===== config.mk =====
export PLATFORM = asap7
export DESIGN_NAME = ov_pixel_capture
export DESIGN_NICKNAME = d
export VERILOG_FILES = /design/src/rtl/cam_pkg.sv /design/src/rtl/orange_threshold.sv /design/src/rtl/ov_pixel_capture.sv
export SDC_FILE = /design/constraint.sdc
export NUM_CORES = 1
export LEC_CHECK = 0
export BUFFER_PORTS_ARGS = -buffer_cell BUFx2_ASAP7_75t_R
export CAP_MARGIN = 0
export CORE_MARGIN = 1.5
export CORE_UTILIZATION = 60
export CORNER = TC
export DETAILED_ROUTE_END_ITERATION = 10
export PLACE_DENSITY_LB_ADDON = 0.2
export SKIP_LAST_GASP = 1
export SLEW_MARGIN = 20
export SYNTH_ARGS = -nofsm -noshare
export SYNTH_HDL_FRONTEND = slang
export SYNTH_HIERARCHICAL = 1
export SYNTH_MINIMUM_KEEP_SIZE = 0
export SYNTH_SLANG_ARGS = --single-unit

===== constraint.sdc =====
# times in ps, capacitances in fF
create_clock -name clk -period 380 [get_ports clk]
set_clock_uncertainty 10 [all_clocks]
set_input_delay 19 -clock clk [delete_from_list [all_inputs] [get_ports clk]]
set_output_delay 19 -clock clk [all_outputs]
set_load 2 [all_outputs]

===== src/rtl/cam_pkg.sv =====
// Shared camera front-end definitions: frame geometry, pixel type, capture FSM states and
// the colour-region boundaries that the classifier also depends on.
package cam_pkg;

    localparam int unsigned IMG_W_DEF = 320;
    localparam int unsigned IMG_H_DEF = 240;
    localparam int unsigned COL_W     = 9;
    localparam int unsigned ROW_W     = 8;

    // Test-pattern / classifier region boundaries (first column of each region).
    localparam logic [COL_W-1:0] REGION_ORANGE_START = 9'd100;
    localparam logic [COL_W-1:0] REGION_GREY_START   = 9'd295;

    typedef struct packed {
        logic [3:0] r;
        logic [3:0] g;
        logic [3:0] b;
    } rgb444_t;

    typedef enum logic [1:0] {
        WAIT_FRAME,
        LINE_IDLE,
        BYTE_HI,
        BYTE_LO
    } capture_state_t;

endpackage


===== src/rtl/orange_threshold.sv =====
// Combinational orange colour test on one RGB444 pixel; all compares are unsigned nibbles.
module orange_threshold
    import cam_pkg::*;
#(
    parameter logic [3:0] R_MIN = 4'd10,
    parameter logic [3:0] G_MIN = 4'd3,
    parameter logic [3:0] G_MAX = 4'd8,
    parameter logic [3:0] B_MAX = 4'd4
) (
    input  rgb444_t px_i,
    output logic    is_orange_o
);

    assign is_orange_o = (px_i.r >= R_MIN) && (px_i.g >= G_MIN) && (px_i.g <= G_MAX) &&
                         (px_i.b <= B_MAX) && (px_i.r > px_i.g);

endmodule


===== src/rtl/ov_pixel_capture.sv =====
// OV7670 RGB444 byte-pair capture with row/column tracking and orange thresholding.
// Define CAPTURE_TEST_PATTERN_EN to replace camera colours with a column-based test pattern.
module ov_pixel_capture
    import cam_pkg::*;
#(
    parameter int unsigned IMG_W = IMG_W_DEF,
    parameter int unsigned IMG_H = IMG_H_DEF,
    parameter logic [3:0]  R_MIN = 4'd10,
    parameter logic [3:0]  G_MIN = 4'd3,
    parameter logic [3:0]  G_MAX = 4'd8,
    parameter logic [3:0]  B_MAX = 4'd4
) (
    input  logic       clk,
    input  logic       rst_n,
    input  logic       vsync,
    input  logic       href,
    input  logic [7:0] d,
    output logic       pix_valid,
    output logic [3:0] red,
    output logic [3:0] green,
    output logic [3:0] blue,
    output logic [8:0] col,
    output logic [7:0] row,
    output logic       is_orange,
    output logic       line_active,
    output logic       frame_done,
    output logic       byte_err
);

    localparam logic [COL_W-1:0] ColLimit = COL_W'(IMG_W);
    localparam logic [ROW_W-1:0] RowLimit = ROW_W'(IMG_H);

    logic             vsync_q;
    logic             vsync_p_q;
    logic             href_q;
    logic [7:0]       d_q;
    capture_state_t   state_q;
    logic [3:0]       red_lat_q;
    logic [COL_W-1:0] col_q;
    logic [ROW_W-1:0] row_q;
    logic             pix_valid_q;
    logic [3:0]       red_q;
    logic [3:0]       green_q;
    logic [3:0]       blue_q;
    logic [COL_W-1:0] col_out_q;
    logic [ROW_W-1:0] row_out_q;
    logic             orange_q;
    logic             line_active_q;
    logic             frame_done_q;
    logic             byte_err_q;

    rgb444_t px_d;
    logic    px_orange;
    logic    vsync_fall;
    logic    px_keep;

    always_comb begin
`ifdef CAPTURE_TEST_PATTERN_EN
        if (col_q < REGION_ORANGE_START) begin
            px_d = '{r: 4'h0, g: 4'h0, b: 4'hF};
        end else if (col_q < REGION_GREY_START) begin
            px_d = '{r: 4'hF, g: 4'h6, b: 4'h0};
        end else begin
            px_d = '{r: 4'h8, g: 4'h8, b: 4'h8};
        end
`else
        px_d = '{r: red_lat_q, g: d_q[7:4], b: d_q[3:0]};
`endif
    end

    assign vsync_fall = vsync_p_q & ~vsync_q;
    // Pixels past the last column or after the last row are consumed but never emitted.
    assign px_keep    = (col_q < ColLimit) && (row_q < RowLimit);

    orange_threshold #(
        .R_MIN(R_MIN),
        .G_MIN(G_MIN),
        .G_MAX(G_MAX),
        .B_MAX(B_MAX)
    ) u_thresh (
        .px_i       (px_d),
        .is_orange_o(px_orange)
    );

    always_ff @(posedge clk or negedge rst_n) begin
        if (!rst_n) begin
            vsync_q       <= 1'b0;
            vsync_p_q     <= 1'b0;
            href_q        <= 1'b0;
            d_q           <= '0;
            state_q       <= WAIT_FRAME;
            red_lat_q     <= '0;
            col_q         <= '0;
            row_q         <= '0;
            pix_valid_q   <= 1'b0;
            red_q         <= '0;
            green_q       <= '0;
            blue_q        <= '0;
            col_out_q     <= '0;
            row_out_q     <= '0;
            orange_q      <= 1'b0;
            line_active_q <= 1'b0;
            frame_done_q  <= 1'b0;
            byte_err_q    <= 1'b0;
        end else begin
            vsync_q      <= vsync;
            vsync_p_q    <= vsync_q;
            href_q       <= href;
            d_q          <= d;
            pix_valid_q  <= 1'b0;
            frame_done_q <= 1'b0;
            // vsync outranks any href activity, including a byte arriving in the same cycle.
            if (state_q != WAIT_FRAME && vsync_q) begin
                state_q       <= WAIT_FRAME;
                frame_done_q  <= 1'b1;
                line_active_q <= 1'b0;
            end else begin
                unique case (state_q)
                    WAIT_FRAME: begin
                        if (vsync_fall) begin
                            state_q    <= LINE_IDLE;
                            row_q      <= '0;
                            col_q      <= '0;
                            byte_err_q <= 1'b0;
                        end
                    end
                    LINE_IDLE: begin
                        if (href_q) begin
                            red_lat_q <= d_q[3:0];
                            state_q   <= BYTE_LO;
                        end
                    end
                    BYTE_HI: begin
                        if (href_q) begin
                            red_lat_q <= d_q[3:0];
                            state_q   <= BYTE_LO;
                        end else begin
                            state_q       <= LINE_IDLE;
                            col_q         <= '0;
                            col_out_q     <= '0;
                            line_active_q <= 1'b0;
                            if (line_active_q) row_q <= row_q + 1'b1;
                        end
                    end
                    BYTE_LO: begin
                        if (href_q) begin
                            state_q <= BYTE_HI;
                            if (px_keep) begin
                                pix_valid_q   <= 1'b1;
                                red_q         <= px_d.r;
                                green_q       <= px_d.g;
                                blue_q        <= px_d.b;
                                col_out_q     <= col_q;
                                row_out_q     <= row_q;
                                orange_q      <= px_orange;
                                line_active_q <= 1'b1;
                                col_q         <= col_q + 1'b1;
                            end
                        end else begin
                            // Line ended mid-pixel: the latched high byte is dropped.
                            state_q       <= LINE_IDLE;
                            byte_err_q    <= 1'b1;
                            col_q         <= '0;
                            col_out_q     <= '0;
                            line_active_q <= 1'b0;
                            if (line_active_q) row_q <= row_q + 1'b1;
                        end
                    end
                    default: state_q <= WAIT_FRAME;
                endcase
            end
        end
    end

    assign pix_valid   = pix_valid_q;
    assign red         = red_q;
    assign green       = green_q;
    assign blue        = blue_q;
    assign col         = col_out_q;
    assign row         = row_out_q;
    assign is_orange   = orange_q;
    assign line_active = line_active_q;
    assign frame_done  = frame_done_q;
    assign byte_err    = byte_err_q;

endmodule


### Word level (Yosys, flattened, before mapping)

Index checks and enable logic that the tools add are counted.

| storage, ports and cells | value |
|---|---|
| output and inout bits | 34 |
| memories kept | 0 |
| memory bits (writable) | 0 |
| register bits after elaboration | 68 |
| latch bits | 0 |
| input port bits | 12 |
| ROM bits | 0 |

| operators by class | value |
|---|---|
| multiply operators | 0 |
| bitwise operators | 3 |
| equality and inequality tests | 13 |
| mux-type cells | 31 |
| reduce and logical (&&, ||, !) cells | 23 |
| add/sub/neg operators | 2 |
| $lt $le $gt $ge | 7 |
| divide/modulo/power cells | 0 |
| shift operators | 0 |

Operators by type and width:

| operator | number |
|---|---|
| 2-to-1 mux 9 bit | 6 |
| one-hot mux 9 bit (3 select lines) | 1 |
| 2-to-1 mux 8 bit | 3 |
| one-hot mux 9 bit (2 select lines) | 1 |
| one-hot mux 8 bit (2 select lines) | 1 |
| != test 3 bit, second input constant | 4 |
| AND reduction 4 bit | 3 |
| 2-to-1 mux 1 bit | 11 |
| 2-to-1 mux 2 bit | 5 |
| AND reduction 5 bit | 2 |
| adder 9 x 1 -> 9 bit, second input constant | 1 |
| < comparator 9 bit, second input constant | 1 |
| adder 8 x 1 -> 8 bit, second input constant | 1 |
| < comparator 8 bit, second input constant | 1 |
| != test 2 bit, second input constant | 4 |
| one-hot mux 2 bit (4 select lines) | 1 |
| nonzero test 2 bit | 4 |
| logical AND 1 bit | 6 |
| AND reduction 3 bit | 2 |
| nonzero test 3 bit | 2 |
| equality test 2 bit, second input constant | 2 |
| greater-or-equal comparator 4 x 2 -> 1 bit, second input constant | 1 |
| greater-or-equal comparator 4 bit, second input constant | 1 |
| > comparator 4 bit | 1 |
| other kinds (11) | 14 |

### Longest topological paths before layout

Gate-level depths: netlist of the first run.

| logic depth | value |
|---|---|
| depth after elaboration | 6 |
| depth in mapped cells | 7 |

### By module

The synthesis of the first run kept the hierarchy.

By module, submodules not included:

| module | times used | seq. area each (µm²) | cells an instance | area an instance (µm²) |
|---|---|---|---|---|
| ov_pixel_capture | 1 | 25.777 | 322 | 48.085 |
| orange_threshold | 1 | 0.000 | 9 | 0.773 |

### Worst setup path before layout of the first run

Ideal clock, no wire load.

| timing path | value |
|---|---|
| path type | reg2reg |
| from | register row_q[1] |
| to | register row_q[6] |
| stages on the path, launching flop included | 6 |
| data required time | 341.9 ps |
| arrival | 234.3 ps |
| setup slack | 107.6 ps |
| clock period less this slack | 272.4 ps |
| cells stage by stage | DFFASRHQNx1 OR4x1 BUFx2 OR4x1 OR4x1 OAI21x1 |

| on the way | value |
|---|---|
| longest elaborated chain between the ends | 4 |

Ends and longest elaborated chain:

| item | line | source |
|---|---|---|
| from (decl) | ov_pixel_capture.sv:40 | `logic [ROW_W-1:0] row_q;` |
| from (signal assigned) | ov_pixel_capture.sv:142 | `if (line_active_q) row_q <= row_q + 1'b1;` |
| from (signal assigned) | ov_pixel_capture.sv:166 | `if (line_active_q) row_q <= row_q + 1'b1;` |
| adder 8 x 1 -> 8 bit | ov_pixel_capture.sv:142, ov_pixel_capture.sv:166 |  |
| 2-to-1 mux 8 bit | ov_pixel_capture.sv:142, ov_pixel_capture.sv:166 |  |
| 2-to-1 mux 8 bit | ov_pixel_capture.sv:134 | `if (href_q) begin` |
| one-hot mux 8 bit (2 select lines) | ov_pixel_capture.sv:118 | `unique case (state_q)` |

No other way between the ends. The select of a mux whose other input is x is not followed.
A chain may end at the register's enable or synchronous reset.

### Final worst setup path of the first run

| timing path | value |
|---|---|
| from | register state_q[1] |
| to | register row_out_q[1], in the netlist row[1] |

| on the way | value |
|---|---|
| longest elaborated chain between the ends | 4 |

Ends and longest elaborated chain:

| item | line | source |
|---|---|---|
| from (decl) | ov_pixel_capture.sv:37 | `capture_state_t state_q;` |
| from (signal assigned) | ov_pixel_capture.sv:91 | `state_q <= WAIT_FRAME;` |
| from (signal assigned) | ov_pixel_capture.sv:114 | `state_q <= WAIT_FRAME;` |
| from (signal assigned) | ov_pixel_capture.sv:121 | `state_q <= LINE_IDLE;` |
| nonzero test 2 bit | ov_pixel_capture.sv:113 | `if (state_q != WAIT_FRAME && vsync_q) begin` |
| logical AND 1 bit | ov_pixel_capture.sv:113 |  |
| inverter 1 bit (no source line) | - |  |
| AND reduction 4 bit (no source line) * | - |  |
| to (signal assigned) | ov_pixel_capture.sv:154 | `row_out_q <= row_q;` |
| to (decl) | ov_pixel_capture.sv:46 | `logic [ROW_W-1:0] row_out_q;` |

Mark *: on every way between the ends. The rest lies on a longest branch, timed or not.

==> impl.org, run 1 <==
** Clocking
- CTS Buffer Depth :: 2
- Gates resized during post-CTS repair numbered 0.
- Number of H-tree levels :: 3
- The clock net in this run drives a total of 68 sinks.
- TritonCTS built the clock tree.
- Worst skew pair latency :: 63 ps
- Root buffer selected by CTS :: BUFx2_ASAP7_75t_R
- Counting the buffers created by CTS gives 9.
- CTS clk-pin slew, worst paths :: 34 ps
- Count of buffers added by post-CTS timing repair for setup :: 0

** Final layout
- Compared with the post-synthesis result, the final layout area differs by 22.59%.
- Nets@finish :: 497
- The repair_antennas step left the layout with diodes totalling 0.
- In the final layout, the share of cells above drive strength 1 is 35.17%.
- The layout has 398 filler cells.

** Logic synthesis
- Distinct cell type count after synthesis :: 35
- During synthesis, Yosys emitted a total of 33 warnings.
- After synthesis, the mean cell area works out to 0.1476 um^2.
- The synthesized design devotes to its leading area cell type 52.76% of total area.
- The synthesized design spends more area on one cell type than any other, namely DFFASRHQNx1_ASAP7_75t_R.
- Synthesis inferred 68 register bits.
- Leading cell types by count after synthesis :: INVx1_ASAP7_75t_R (70), DFFASRHQNx1_ASAP7_75t_R (68), OA21x2_ASAP7_75t_R (31)
- After technology mapping, the gate count stands at 331.
- Proportion of register bits with asynchronous set or reset after synthesis :: 100.0%
- The cell area that synthesis handed to floorplanning was 48.86 um^2.
- Most instantiated library cell after synthesis :: INVx1_ASAP7_75t_R
- Leading cell types by total area after synthesis :: DFFASRHQNx1_ASAP7_75t_R (53%), OA21x2_ASAP7_75t_R (6.5%), INVx1_ASAP7_75t_R (6.3%)
- Sequential share of the synthesized area :: 52.76%
- Synth Flop Type :: DFFASRHQNx1_ASAP7_75t_R

** STA
- Max frequency :: 2999 MHz
- Adding up every negative setup slack in the final design gives 0 ps.
- RSZ-0062 raised after global routing :: false
- The final critical path takes up 87.75% of the cycle.
- For the finished layout, the period the worst path requires is 333.5 ps.
- Measured against its own limit, the worst slew margin works out to 45.14%.
- For the pin with the worst max-slew slack, the measured transition is 175.5 ps.
- Setup slack on the critical path of the routed design comes to 46.53 ps.
- Final-report hold violation count :: 0
- Total of endpoints with negative setup slack in the final report :: 0
- The count of final max-slew check failures is 0.

** Global route
- The number of global-route vias before repair was 3138.
- For this run the aggregate overflow at the end of global routing stands at 0.
- Pin count of the biggest net entering global routing :: 41
- Across every metal layer, demand over resource in global routing totals 7.639%.
- Global-route wire length before repair :: 1464 um

** Floorplan
- Die outline height :: 12.02 um
- IO Pins :: 46
- For this configuration, the core starts out at a cell density of 63.08%.
- Row Count :: 32
- Core Area :: 77.45 um^2
- Floorplan die area :: 144.6 um^2
- The die is 12.02 um wide.

** Routing
- The routed design has 887 um of wire.
- In the detailed route, the total length drawn on M3 is 449 um.
- Post-detailed-route count of antenna-violating nets :: 0
- M2 WL :: 316 um
- Router iterations before antenna repair :: 4
- Routed length per placed instance :: 1.604 um
- After detailed routing, the M4 layer carries 89 um of wire.
- The first routing iteration left 107 violations.
- Dividing the detail-routed via count by the number of cells gives 6.199.
- DRC :: 0
- Via count of the routed design :: 3428

** Critical path
- Required time of the worst setup path :: 416 ps
- Classification of the worst setup path :: reg -> reg
- STA puts the critical path data arrival time at 369 ps.
- The worst setup path is captured at a flip-flop.
- Nature of the critical path startpoint :: flip-flop
- Of all nets on the critical path, the largest fanout is 26.

** Pwr
- In this run, flip-flops and latches consume 46.6% of the power.
- Comb power frac :: 26.5%
- Power spread over the standard cell area amounts to 7616 mW/mm^2.
- Net switching is 34.03% of the power.
- The worst-case IR drop observed on VDD is 2.574 mV.
- Internal power :: 0.0003009 W
- P_sw :: 0.0001552 W
- Part of the power in the clock network :: 26.9%
- Cell leakage power :: 40.40 nW

** Flow run
- The tool flagged a number of max-cap violations equal to 0.

** Placement
- Worst setup slack after placement :: 59.32 ps
- Number of port buffers :: 45
- Once detailed placement completed, the half-perimeter wirelength came to 608.3 um.
- GP Congestion :: 0.5516

** Hold path
- The path class of the tightest hold or removal check is in -> async.

** Run status
- Result of the run :: completed
-- worst max-delay path, stage by stage, from the launching register on --
cell	delay [ps]
DFFASRHQNx1_ASAP7_75t_R	101
NOR3x2_ASAP7_75t_R	34
AND4x1_ASAP7_75t_R	65
BUFx3_ASAP7_75t_R	58
OA21x2_ASAP7_75t_R	36
-- cell families after synthesis --
logic type                Yosys count  share of synthesized area [%]
AOI/OAI and AO/OA                  81                          18.65
xor gates and xnor gates            1                         0.3283
buffers and inverters              89                          10.68
DFF                                68                          52.76
other                               1                        0.08953
and+or+nand+nor                    91                          17.49
-- routing by layer --
metal | GRT usage, % | part of all wire, % | vias up
M6 | 0 | 0 | 0
M1 | - | - | 1313
M2 | 17.11 | 36 | 1848
M4 | 1.541 | 10 | 39
M3 | 15.64 | 51 | 228
M7 | 0 | 0 | -
M5 | 3.001 | 3.6 | 0
-- layout by cell type (no fill, tap or decap), drive strengths merged --
master     netlist  routed
AND2             8       8
AO32             3       3
NOR3             1       1
OA211            8       8
AND4             3       3
AO21            21      21
AOI22            1       1
OA21            31      31
BUF             18     106
TIEHI            1      68
AO31             3       3
OA31             1       1
DFFASRHQN       68      68
AOI21            6       6
NAND2           28      28
AND5             4       4
AO221            3       3
AND3            12      12
OR3             10      10
OAI21            2       2
INV             71      74
NOR2            14      14
AOI211           1       1
XOR2             1       1
OR4             10      10
OR2              1       1
AO22             1       1
-- final cells by class --
cell class | instances | area [um^2] | share of cell area, %
sequential | 68 | 25.78 | 43.04
clock inverter | 3 | 0.2479 | 0.4138
tie | 68 | 2.974 | 4.966
inverter | 71 | 3.120 | 5.209
multi-input combinational | 173 | 17.82 | 29.75
timing repair buffer | 94 | 6.984 | 11.66
clock buffer | 12 | 1.108 | 1.850
tap | 64 | 1.866 | 3.116
-- sequential cells by signal, indices dropped and copies added, names as in the netlist, 2 cells and up --
name / flops
col: 9
col_q: 9
d_q: 8
row: 8
row_q: 8
blue: 4
green: 4
red: 4
red_lat_q: 4
state_q: 2
-- power by group through the flow --
stage	Clock, W	Combinational, W	Sequential (W)
finish	0.000123	0.000121	0.000213
CTS	0.000124	0.000121	0.000213
global route	0.000131	0.000128	0.000214
global placement	0	0.000112	0.000217
floorplan	0	0.0000828	0.000213
detailed placement	0	0.000113	0.000218
-- path summary, 6_finish.rpt --
check,startpoint,to,slack (ps),cells after the start
min in group clk,d[1],d_q[1]$_DFF_PN0_,9,5
max in group asynchronous,rst_n,col_q[7]$_DFFE_PN0P_,271,5
worst max register to register,state_q[1]$_DFFE_PN0P_,row[1]$_DFFE_PN0P_,47,4
worst max-delay path,state_q[1]$_DFFE_PN0P_,row[1]$_DFFE_PN0P_,47,4
worst min register to register,col[6]$_DFFE_PN0P_,col[6]$_DFFE_PN0P_,45,1
worst min-delay path,rst_n,col[5]$_DFFE_PN0P_,8,5
-- stage by stage --
| stage | power (W) | cell area, um^2 | hold slack [ps] | utilization, % | std cells |
|---|---|---|---|---|---|
| after global routing | 0.0004727 | 59.89 | 3.605 | 77.33 | 553 |
| after CTS | 0.0004574 | 59.89 | 6.053 | 77.33 | 553 |
| after floorplan | 0.0002953 | 51.79 | -12.16 | - | 398 |
| after global placement | 0.0003293 | 55.33 | 14.40 | 71.44 | 494 |
| final | 0.0004562 | 59.89 | 8.009 | 77.33 | 553 |
| after detailed placement | 0.0003310 | 55.33 | 14.48 | 71.44 | 494 |
-- repair_timing --
action,4_1_cts,5_1_grt
hold endpoints to repair,50,0
setup endpoints to repair,0,0
hold buffers,44,0
Power figures use the tool's default switching activity.
==> run 2: changes to the inputs <==
--- a/config.mk
+++ b/config.mk
@@ -8,7 +8,7 @@
 export BUFFER_PORTS_ARGS = -buffer_cell BUFx2_ASAP7_75t_R
 export CAP_MARGIN = 0
 export CORE_MARGIN = 1.5
-export CORE_UTILIZATION = 60
+export CORE_UTILIZATION = 63
 export CORNER = TC
 export DETAILED_ROUTE_END_ITERATION = 10
 export PLACE_DENSITY_LB_ADDON = 0.2
==> impl.org, run 2 (synthesis results as in run 1) <==
** Placement
- The instance area at placement was 55.24 um^2 (-0.16%).
- The placer's final routability congestion estimate came to 0.5381 (-2.4%).
- The detailed-placement wirelength estimate came to 605.6 um (-0.44%).
- Number of port buffers :: 45 (unchanged)

** Critical path
- Classification of the worst setup path :: reg -> reg
- CP delay by family, top :: simple AND/OR/NAND/NOR gates
- Critical path launch point :: row_q[4]$_DFFE_PN0P_
- Worst R2R Setup Slack :: 68 ps (+22 ps)
- Worst reg-to-reg path cell count :: 5 (+1)
- Slowest stage cell, crit path :: DFFASRHQNx1_ASAP7_75t_R
- The worst setup path is launched from a flip-flop.
- Crit path depth :: 5 (+1)
- In this run the critical register-to-register path is launched from row_q[4]$_DFFE_PN0P_.
- Buffer and inverter count on the worst path :: 1 (unchanged)
- In this run the worst setup path terminates at red[0]$_DFFE_PN0P_.
- Maximum net fanout on the critical path :: 36 (+38%)
- The signal on the critical path passes through OR4x1, AND4x1, BUFx3, NAND2x1, OA21x2.
- The data arrival time at the worst-slack endpoint was 349 ps (-21 ps).
- The data required time of the critical path was 417 ps (about the same).
- Worst flop-to-flop path endpoint :: red[0]$_DFFE_PN0P_
- Largest stage delay on the critical path :: 91 ps (-10 ps)
- STA classifies the critical path endpoint as a flip-flop.

** Floorplan
- The initial cell density of the core came to 64.64% (+1.6 points).
- IO Pins :: 46 (unchanged)
- Row Count :: 32 (unchanged)
- The chip height came to 11.81 um (-1.8%).
- Floorplan die area :: 139.4 um^2 (-3.6%)
- The width of the chip came to 11.81 um (-1.8%).
- The standard cell core area came to 75.58 um^2 (-2.4%).

** Clocking
- Number of gates resized after cts :: 0 (unchanged)
- The number of buffers on the longest clock path was 2 (unchanged).
- TritonCTS built the clock tree.
- The clock latency on the worst-skew pair is 63 ps (about the same).
- CTS clk-pin slew, worst paths :: 33 ps (about the same)
- The clock buffer count from CTS is 9 (unchanged).
- Number of H-tree levels :: 3 (unchanged)
- Root buffer selected by CTS :: BUFx2_ASAP7_75t_R
- Number of sinks on the clock net :: 68 (unchanged)

** STA
- Final-report hold violation count :: 0 (unchanged)
- The count of final max-slew check failures is 0 (unchanged).
- Max frequency :: 3206 MHz (+6.9%)
- RSZ-0062 raised after global routing :: false
- The relative slew slack came to 46.28% (+1.1 points).
- Aggregate negative setup slack :: 0 ps (unchanged)
- Fin crit period :: 311.9 ps (-21.59 ps)
- Total of endpoints with negative setup slack in the final report :: 0 (unchanged)
- The final critical-path share of the clock period is 82.07% (-5.7 points).
- The pin slew with the least headroom to its limit came to 171.9 ps (-3.635 ps).

** Hold path
- HP Start :: vsync
- The path class of the tightest hold or removal check is in -> reg.

** Final layout
- The final antenna diode count is 0 (unchanged).
- Nets@finish :: 496 (-0.20%)
- Final non-filler cell area :: 60.10 um^2 (+0.34%)
- Most common library cell in the layout ignoring fill and taps :: BUFx2_ASAP7_75t_R
- In the layout the commonest cells are BUFx2_ASAP7_75t_R (99), INVx1_ASAP7_75t_R (70), DFFASRHQNx1_ASAP7_75t_R (68), TIEHIx1_ASAP7_75t_R (68), OA21x2_ASAP7_75t_R (31).
- The final core utilization is 79.51% (+2.2 points).
- Fraction of final layout cells sized beyond drive strength 1 :: 35.17% (unchanged)
- Filler Cells Inserted :: 369 (-7.3%)
- The area growth from synthesis to layout is 23.01%.

** Routing
- The detailed-route vias per instance came to 6.293 (+1.5%).
- Post-detailed-routing wire length :: 887 um (unchanged)
- The vias after detailed routing came to 3480 (+1.5%).
- Router iterations before antenna repair :: 3 (-1)
- The iteration-0 DRC count of the detailed router is 176 (+64%).
- The average wire length per cell after detail routing was 1.604 um (unchanged).
- Post-detailed-route count of antenna-violating nets :: 0 (unchanged)
- DRC :: 0 (unchanged)

** Pwr
- Max VDD drop :: 2.310 mV (-10%)
- The proportion of total power due to net switching was 32.73% (-1.3 points).
- Sequential cell fraction of total power :: 44.8% (-1.8 points)
- Comb power frac :: 25.5% (-1.0 points)
- Power density of the placed cells :: 7899 mW/mm^2 (+3.7%)
- P_sw :: 0.0001554 W (about the same)
- Internal power :: 0.0003193 W (+6.1%)
- The cell leakage power came to 40.63 nW (+0.58%).
- The clock group share of total power came to 29.7% (+2.8 points).

** Global route
- The first-pass GRT wire length is 1487 um (+1.6%).
- The overall routing resource usage was 8.157% (+0.52 points).
- Pin count of the biggest net entering global routing :: 42 (+2.4%)
- The final global-route overflow total came to 0 (unchanged).
- The number of global-route vias before repair came to 3180 (+1.3%).

** Flow run
- The total of max-cap violations is 0 (unchanged).

** Run status
- The flow ran to the end, and the final reports show no timing, DRC or antenna violations.
run 2: changes by cell type in the layout (fill, tap and decap cells not counted):
cell and change:
BUFx8_ASAP7_75t_R +1, BUFx3_ASAP7_75t_R -1, INVx4_ASAP7_75t_R -1, BUFx10_ASAP7_75t_R +1
run 2: layout make-up:
class	count	area [um^2]	share of cell area [%]
clock buffer	14	1.487	2.475
clock inverter	2	0.1604	0.2669
inverter	71	3.120	5.192
multi-input combinational	173	17.82	29.65
sequential	68	25.78	42.89
tap	64	1.866	3.105
tie	68	2.974	4.949
timing repair buffer	93	6.896	11.48
run 2: per-layer routing:
layer	vias to the layer above	global-route usage [%]	wire length [um]
M1	1312	-	-
M2	1898	18.93	314
M3	230	16.33	454
M4	40	2.083	87
M5	0	2.712	31
M6	0	0	0
M7	-	0	0
run 2: worst min-delay path by stage:
stage	slack, ps	endpoint	depth (start not counted)
after floorplan	-12	blue[0]$_DFFE_PN0P_	0
after global placement	14	vsync_q$_DFF_PN0_	1
after detailed placement	14	vsync_q$_DFF_PN0_	1
after CTS	6	d_q[2]$_DFF_PN0_	5
after global routing	5	d_q[4]$_DFF_PN0_	5
final	9	vsync_q$_DFF_PN0_	5
run 2: worst reg2reg max path: cells and delay by family, from the launching register on:
kind | cells | stage delay (ps)
AO/OA/AOI/OAI | 1 | 25
buffers and inverters | 1 | 50
AND/OR/NAND/NOR | 3 | 120
flip-flops | 1 | 91
run 2: timing repair:
item | in CTS | in global routing
hold buffers | 44 | 0
setup buffers | 0 | 0
hold endpoints to repair | 51 | 0
run 2: through the flow:
| step | cells | power [W] | worst slack (ps) | hold WS (ps) |
|---|---|---|---|---|
| after floorplan | 398 | 0.0002953 | 107.6 | -12.16 |
| after global placement | 493 | 0.0003294 | 80.42 | 14.38 |
| after detailed placement | 493 | 0.0003308 | 76.58 | 14.49 |
| after CTS | 553 | 0.0004755 | 72.55 | 6.485 |
| after global routing | 553 | 0.0004907 | 58.76 | 4.999 |
| final | 553 | 0.0004747 | 68.13 | 8.674 |
run 2: power by group through the flow:
stage / registers, W / clock network (W) / logic, W
6_report: 0.000213 / 0.000141 / 0.000121
5_1_grt: 0.000214 / 0.000149 / 0.000128
4_1_cts: 0.000213 / 0.000142 / 0.000121
3_5_place_dp: 0.000218 / 0 / 0.000113
3_3_place_gp: 0.000218 / 0 / 0.000112
2_1_floorplan: 0.000213 / 0 / 0.0000828
==> run 3: changes to the inputs <==
--- a/config.mk
+++ b/config.mk
@@ -8,7 +8,7 @@
 export BUFFER_PORTS_ARGS = -buffer_cell BUFx2_ASAP7_75t_R
 export CAP_MARGIN = 0
 export CORE_MARGIN = 1.5
-export CORE_UTILIZATION = 63
+export CORE_UTILIZATION = 53
 export CORNER = TC
 export DETAILED_ROUTE_END_ITERATION = 10
 export PLACE_DENSITY_LB_ADDON = 0.2
==> constraint.sdc (replaced) <==
# times in ps, capacitances in fF
create_clock -name clk -period 260 [get_ports clk]
set_clock_uncertainty 10 [all_clocks]
set_input_delay 13 -clock clk [delete_from_list [all_inputs] [get_ports clk]]
set_output_delay 13 -clock clk [all_outputs]
set_load 2 [all_outputs]
==> impl.org, run 3 (synthesis results as in run 1) <==
** Pwr
- The worst vdd rail ir drop was 3.442 mV (+49%).
- The clock group share of total power was 26.3% (-3.4 points).
- The register share of total power was 44.9% (about the same).
- The cell leakage power was 47.09 nW (+16%).
- The proportion of total power due to net switching was 36.60% (+3.9 points).
- Internal power :: 0.0004290 W (+34%)
- Comb power frac :: 28.7% (+3.2 points)
- Power density of the placed cells :: 10640 mW/mm^2 (+35%)
- P_sw :: 0.0002477 W (+59%)

** Critical path
- Classification of the worst setup path :: reg -> reg
- On the critical path the largest part of the delay comes from simple AND/OR/NAND/NOR gates.
- Most frequent cell on the critical path :: BUFx6f_ASAP7_75t_R
- CP Data Arrival Time :: 299 ps (-49 ps)
- The signal on the critical path passes through BUFx6f, NOR3x2, AND4x2, BUFx6f, AND3x1, AO221x1.
- Required time of the worst setup path :: 297 ps (-120 ps)
- Buffer and inverter count on the worst path :: 2 (+1)
- The worst setup path is launched from a flip-flop.
- The worst stage delay on the critical path came to 68 ps (-23 ps).
- Slowest stage cell, crit path :: DFFASRHQNx1_ASAP7_75t_R
- STA classifies the critical path endpoint as a flip-flop.
- The highest fanout seen on the critical path is 8 (-78%).

** Global route
- Remaining Overflow, GRT :: 0 (unchanged)
- The first-pass GRT wire length came to 1594 um (+7.2%).
- The pin count of the biggest net entering global routing was 69 (+64%).
- Number of global-route vias before repair :: 3490 (+9.7%)
- The overall routing resource usage is 7.457% (-0.70 points).

** Clocking
- The clock buffer count from CTS was 9 (unchanged).
- CTS clk-pin slew, worst paths :: 38 ps (+5 ps)
- Number of sinks on the clock net :: 68 (unchanged)
- Worst skew pair latency :: 65 ps (+2 ps)
- The tree is rooted in a BUFx2_ASAP7_75t_R.
- TritonCTS built the clock tree.
- The H-tree depth is 3 (unchanged).
- CTS Buffer Depth :: 2 (unchanged)

** Routing
- The average wire length per cell after detail routing came to 1.592 um (-0.73%).
- The routed length on M4 was 68 um (-22%).
- The detailed-route vias per instance is 6.079 (-3.4%).
- The detailed-routing iteration count for the pre-antenna-repair pass is 2 (-1).
- Post-detailed-routing wire length :: 949 um (+7.0%)
- The wire length on M3 is 512 um (+13%).
- The number of design rule violations left after detail routing is 0 (unchanged).
- The vias after detailed routing is 3623 (+4.1%).
- M2 WL :: 341 um (+8.6%)
- The number of nets with antenna violations after detailed routing was 0 (unchanged).
- The iteration-0 DRC count of the detailed router came to 66 (-63%).

** Floorplan
- Initial Utilization :: 54.09% (-11 points)
- Die width :: 12.60 um (+6.7%)
- Row Count :: 35 (+9.4%)
- Core Area :: 90.32 um^2 (+20%)
- The area of the die came to 158.8 um^2 (+14%).
- Die outline height :: 12.60 um (+6.7%)
- The number of top-level pins is 46 (unchanged).

** Final layout
- Nets@finish :: 533 (+7.5%)
- Most used cells in the layout excluding fill and tap cells :: BUFx2_ASAP7_75t_R (107), INVx1_ASAP7_75t_R (70), DFFASRHQNx1_ASAP7_75t_R (68), TIEHIx1_ASAP7_75t_R (68), OA21x2_ASAP7_75t_R (31)
- The fill cell total of the finished layout is 471 (+28%).
- Most common library cell in the layout ignoring fill and taps :: BUFx2_ASAP7_75t_R
- Fraction of final layout cells sized beyond drive strength 1 :: 40.11% (+4.9 points)
- Synth-to-Final Area Change :: 30.17%
- Final non-filler cell area :: 63.60 um^2 (+5.8%)
- The final antenna diode count was 0 (unchanged).

** Run status
- Violations in the final reports :: negative setup slack
- The flow ran to the end, but the final reports show violations.

** STA
- Total of endpoints with negative setup slack in the final report :: 6 (+6)
- The timing-limited maximum frequency is 3813 MHz (+19%).
- Setup repair after global routing could not meet its margin everywhere.
- Actual slew at the worst max-slew pin :: 104.4 ps (-67.47 ps)
- The setup slack of the critical path after layout was -2.289 ps (-70.42 ps).
- The count of final max-slew check failures was 0 (unchanged).
- The post-layout minimum cycle time is 262.3 ps (-49.58 ps).
- Final-report hold violation count :: 0 (unchanged)
- Aggregate negative setup slack :: -6.821 ps (-6.821 ps)
- Min Hold Slack :: 2.208 ps (-6.466 ps)
- Fin crit share :: 100.9% (+19 points)
- Headroom to the max-slew limit :: 67.36% (+21 points)

** Hold path
- Type of the tightest min-delay check :: in -> async

** Placement
- Detail Placement HPWL :: 633.8 um (+4.7%)
- Cell area after placement :: 57.75 um^2 (+4.5%)
- GP Congestion :: 0.5604 (+4.1%)
- Number of port buffers :: 45 (unchanged)

** Flow run
- Total of max-cap violations :: 0 (unchanged)
[run 3: changes by cell type in the layout (fill, tap and decap cells not counted)]
cell | previous run | this run
BUFx6f_ASAP7_75t_R | 1 | 5
AND4x1_ASAP7_75t_R | 3 | 2
BUFx12f_ASAP7_75t_R | 0 | 1
INVx5_ASAP7_75t_R | 0 | 2
BUFx3_ASAP7_75t_R | 3 | 26
BUFx2_ASAP7_75t_R | 99 | 107
BUFx10_ASAP7_75t_R | 2 | 0
AND4x2_ASAP7_75t_R | 0 | 1
AO32x2_ASAP7_75t_R | 0 | 1
BUFx8_ASAP7_75t_R | 2 | 1
AO32x1_ASAP7_75t_R | 3 | 2
INVx6_ASAP7_75t_R | 0 | 2
[run 3: worst reg2reg max path, delay by kind of cell, from the launching register on]
family          cells  stage delay, ps
compound gates      1              21
flops               1              68
buf+inv             2              54
simple gates        3              91
[run 3: path summary, 6_finish.rpt]
kind,to,startpoint,depth (start not counted),slack [ps]
max,col_q[1]$_DFFE_PN0P_,state_q[0]$_DFFE_PN0P_,6,-2
min,col[2]$_DFFE_PN0P_,rst_n,5,2
max reg2reg,col_q[1]$_DFFE_PN0P_,state_q[0]$_DFFE_PN0P_,6,-2
min reg2reg,col[3]$_DFFE_PN0P_,col[3]$_DFFE_PN0P_,1,45
max in group asynchronous,row_q[3]$_DFFE_PN0P_,rst_n,5,196
min in group clk,d_q[5]$_DFF_PN0_,d[5],6,14
[run 3: what timing repair did]
| action | in CTS | in global routing |
|---|---|---|
| setup buffers | 3 | 0 |
| endpoints found under the hold margin | 78 | 0 |
| gates cloned | 1 | 0 |
| hold buffers | 53 | 0 |
| setup endpoints to repair | 20 | 34 |
| pin swaps | 1 | 8 |
[run 3: power by group through the flow]
| stage | sequential [W] | combinational, W | clock (W) |
|---|---|---|---|
| final | 0.000304 | 0.000195 | 0.000178 |
| after global routing | 0.000307 | 0.000205 | 0.000188 |
| after CTS | 0.000305 | 0.000195 | 0.000179 |
| after detailed placement | 0.000313 | 0.000180 | 0 |
| after global placement | 0.000312 | 0.000178 | 0 |
| after floorplan | 0.000311 | 0.000121 | 0 |
[run 3: metal layers]
layer | vias to the layer above | part of all wire (%) | track usage, %
M1 | 1386 | - | -
M2 | 1992 | 36 | 15.45
M3 | 204 | 54 | 16.70
M4 | 41 | 7.2 | 1.817
M5 | 0 | 2.7 | 2.122
M6 | 0 | 0 | 0
M7 | - | 0 | 0
[run 3: area by class of cell]
type	instances	area (um^2)	area share, %
clock buffers	10	0.7290	1.146
inverters	71	3.120	4.906
multi-input cells	173	17.85	28.06
well taps	70	2.041	3.210
flip-flops and latches	68	25.78	40.53
repair buffers	130	10.51	16.53
clock inverters	6	0.5978	0.9399
tie cells	68	2.974	4.677
[run 3: stage by stage]
step                      std cells  setup WS (ps)  util (%)  power (W)
after global placement          523          7.142     63.94  0.0004905
after global routing            596         -9.509     70.41  0.0006997
final                           596         -2.289     70.41  0.0006767
after CTS                       596        -0.7295     70.28  0.0006778
after detailed placement        523          1.249     63.94  0.0004926
after floorplan                 398        -0.1519         -  0.0004321
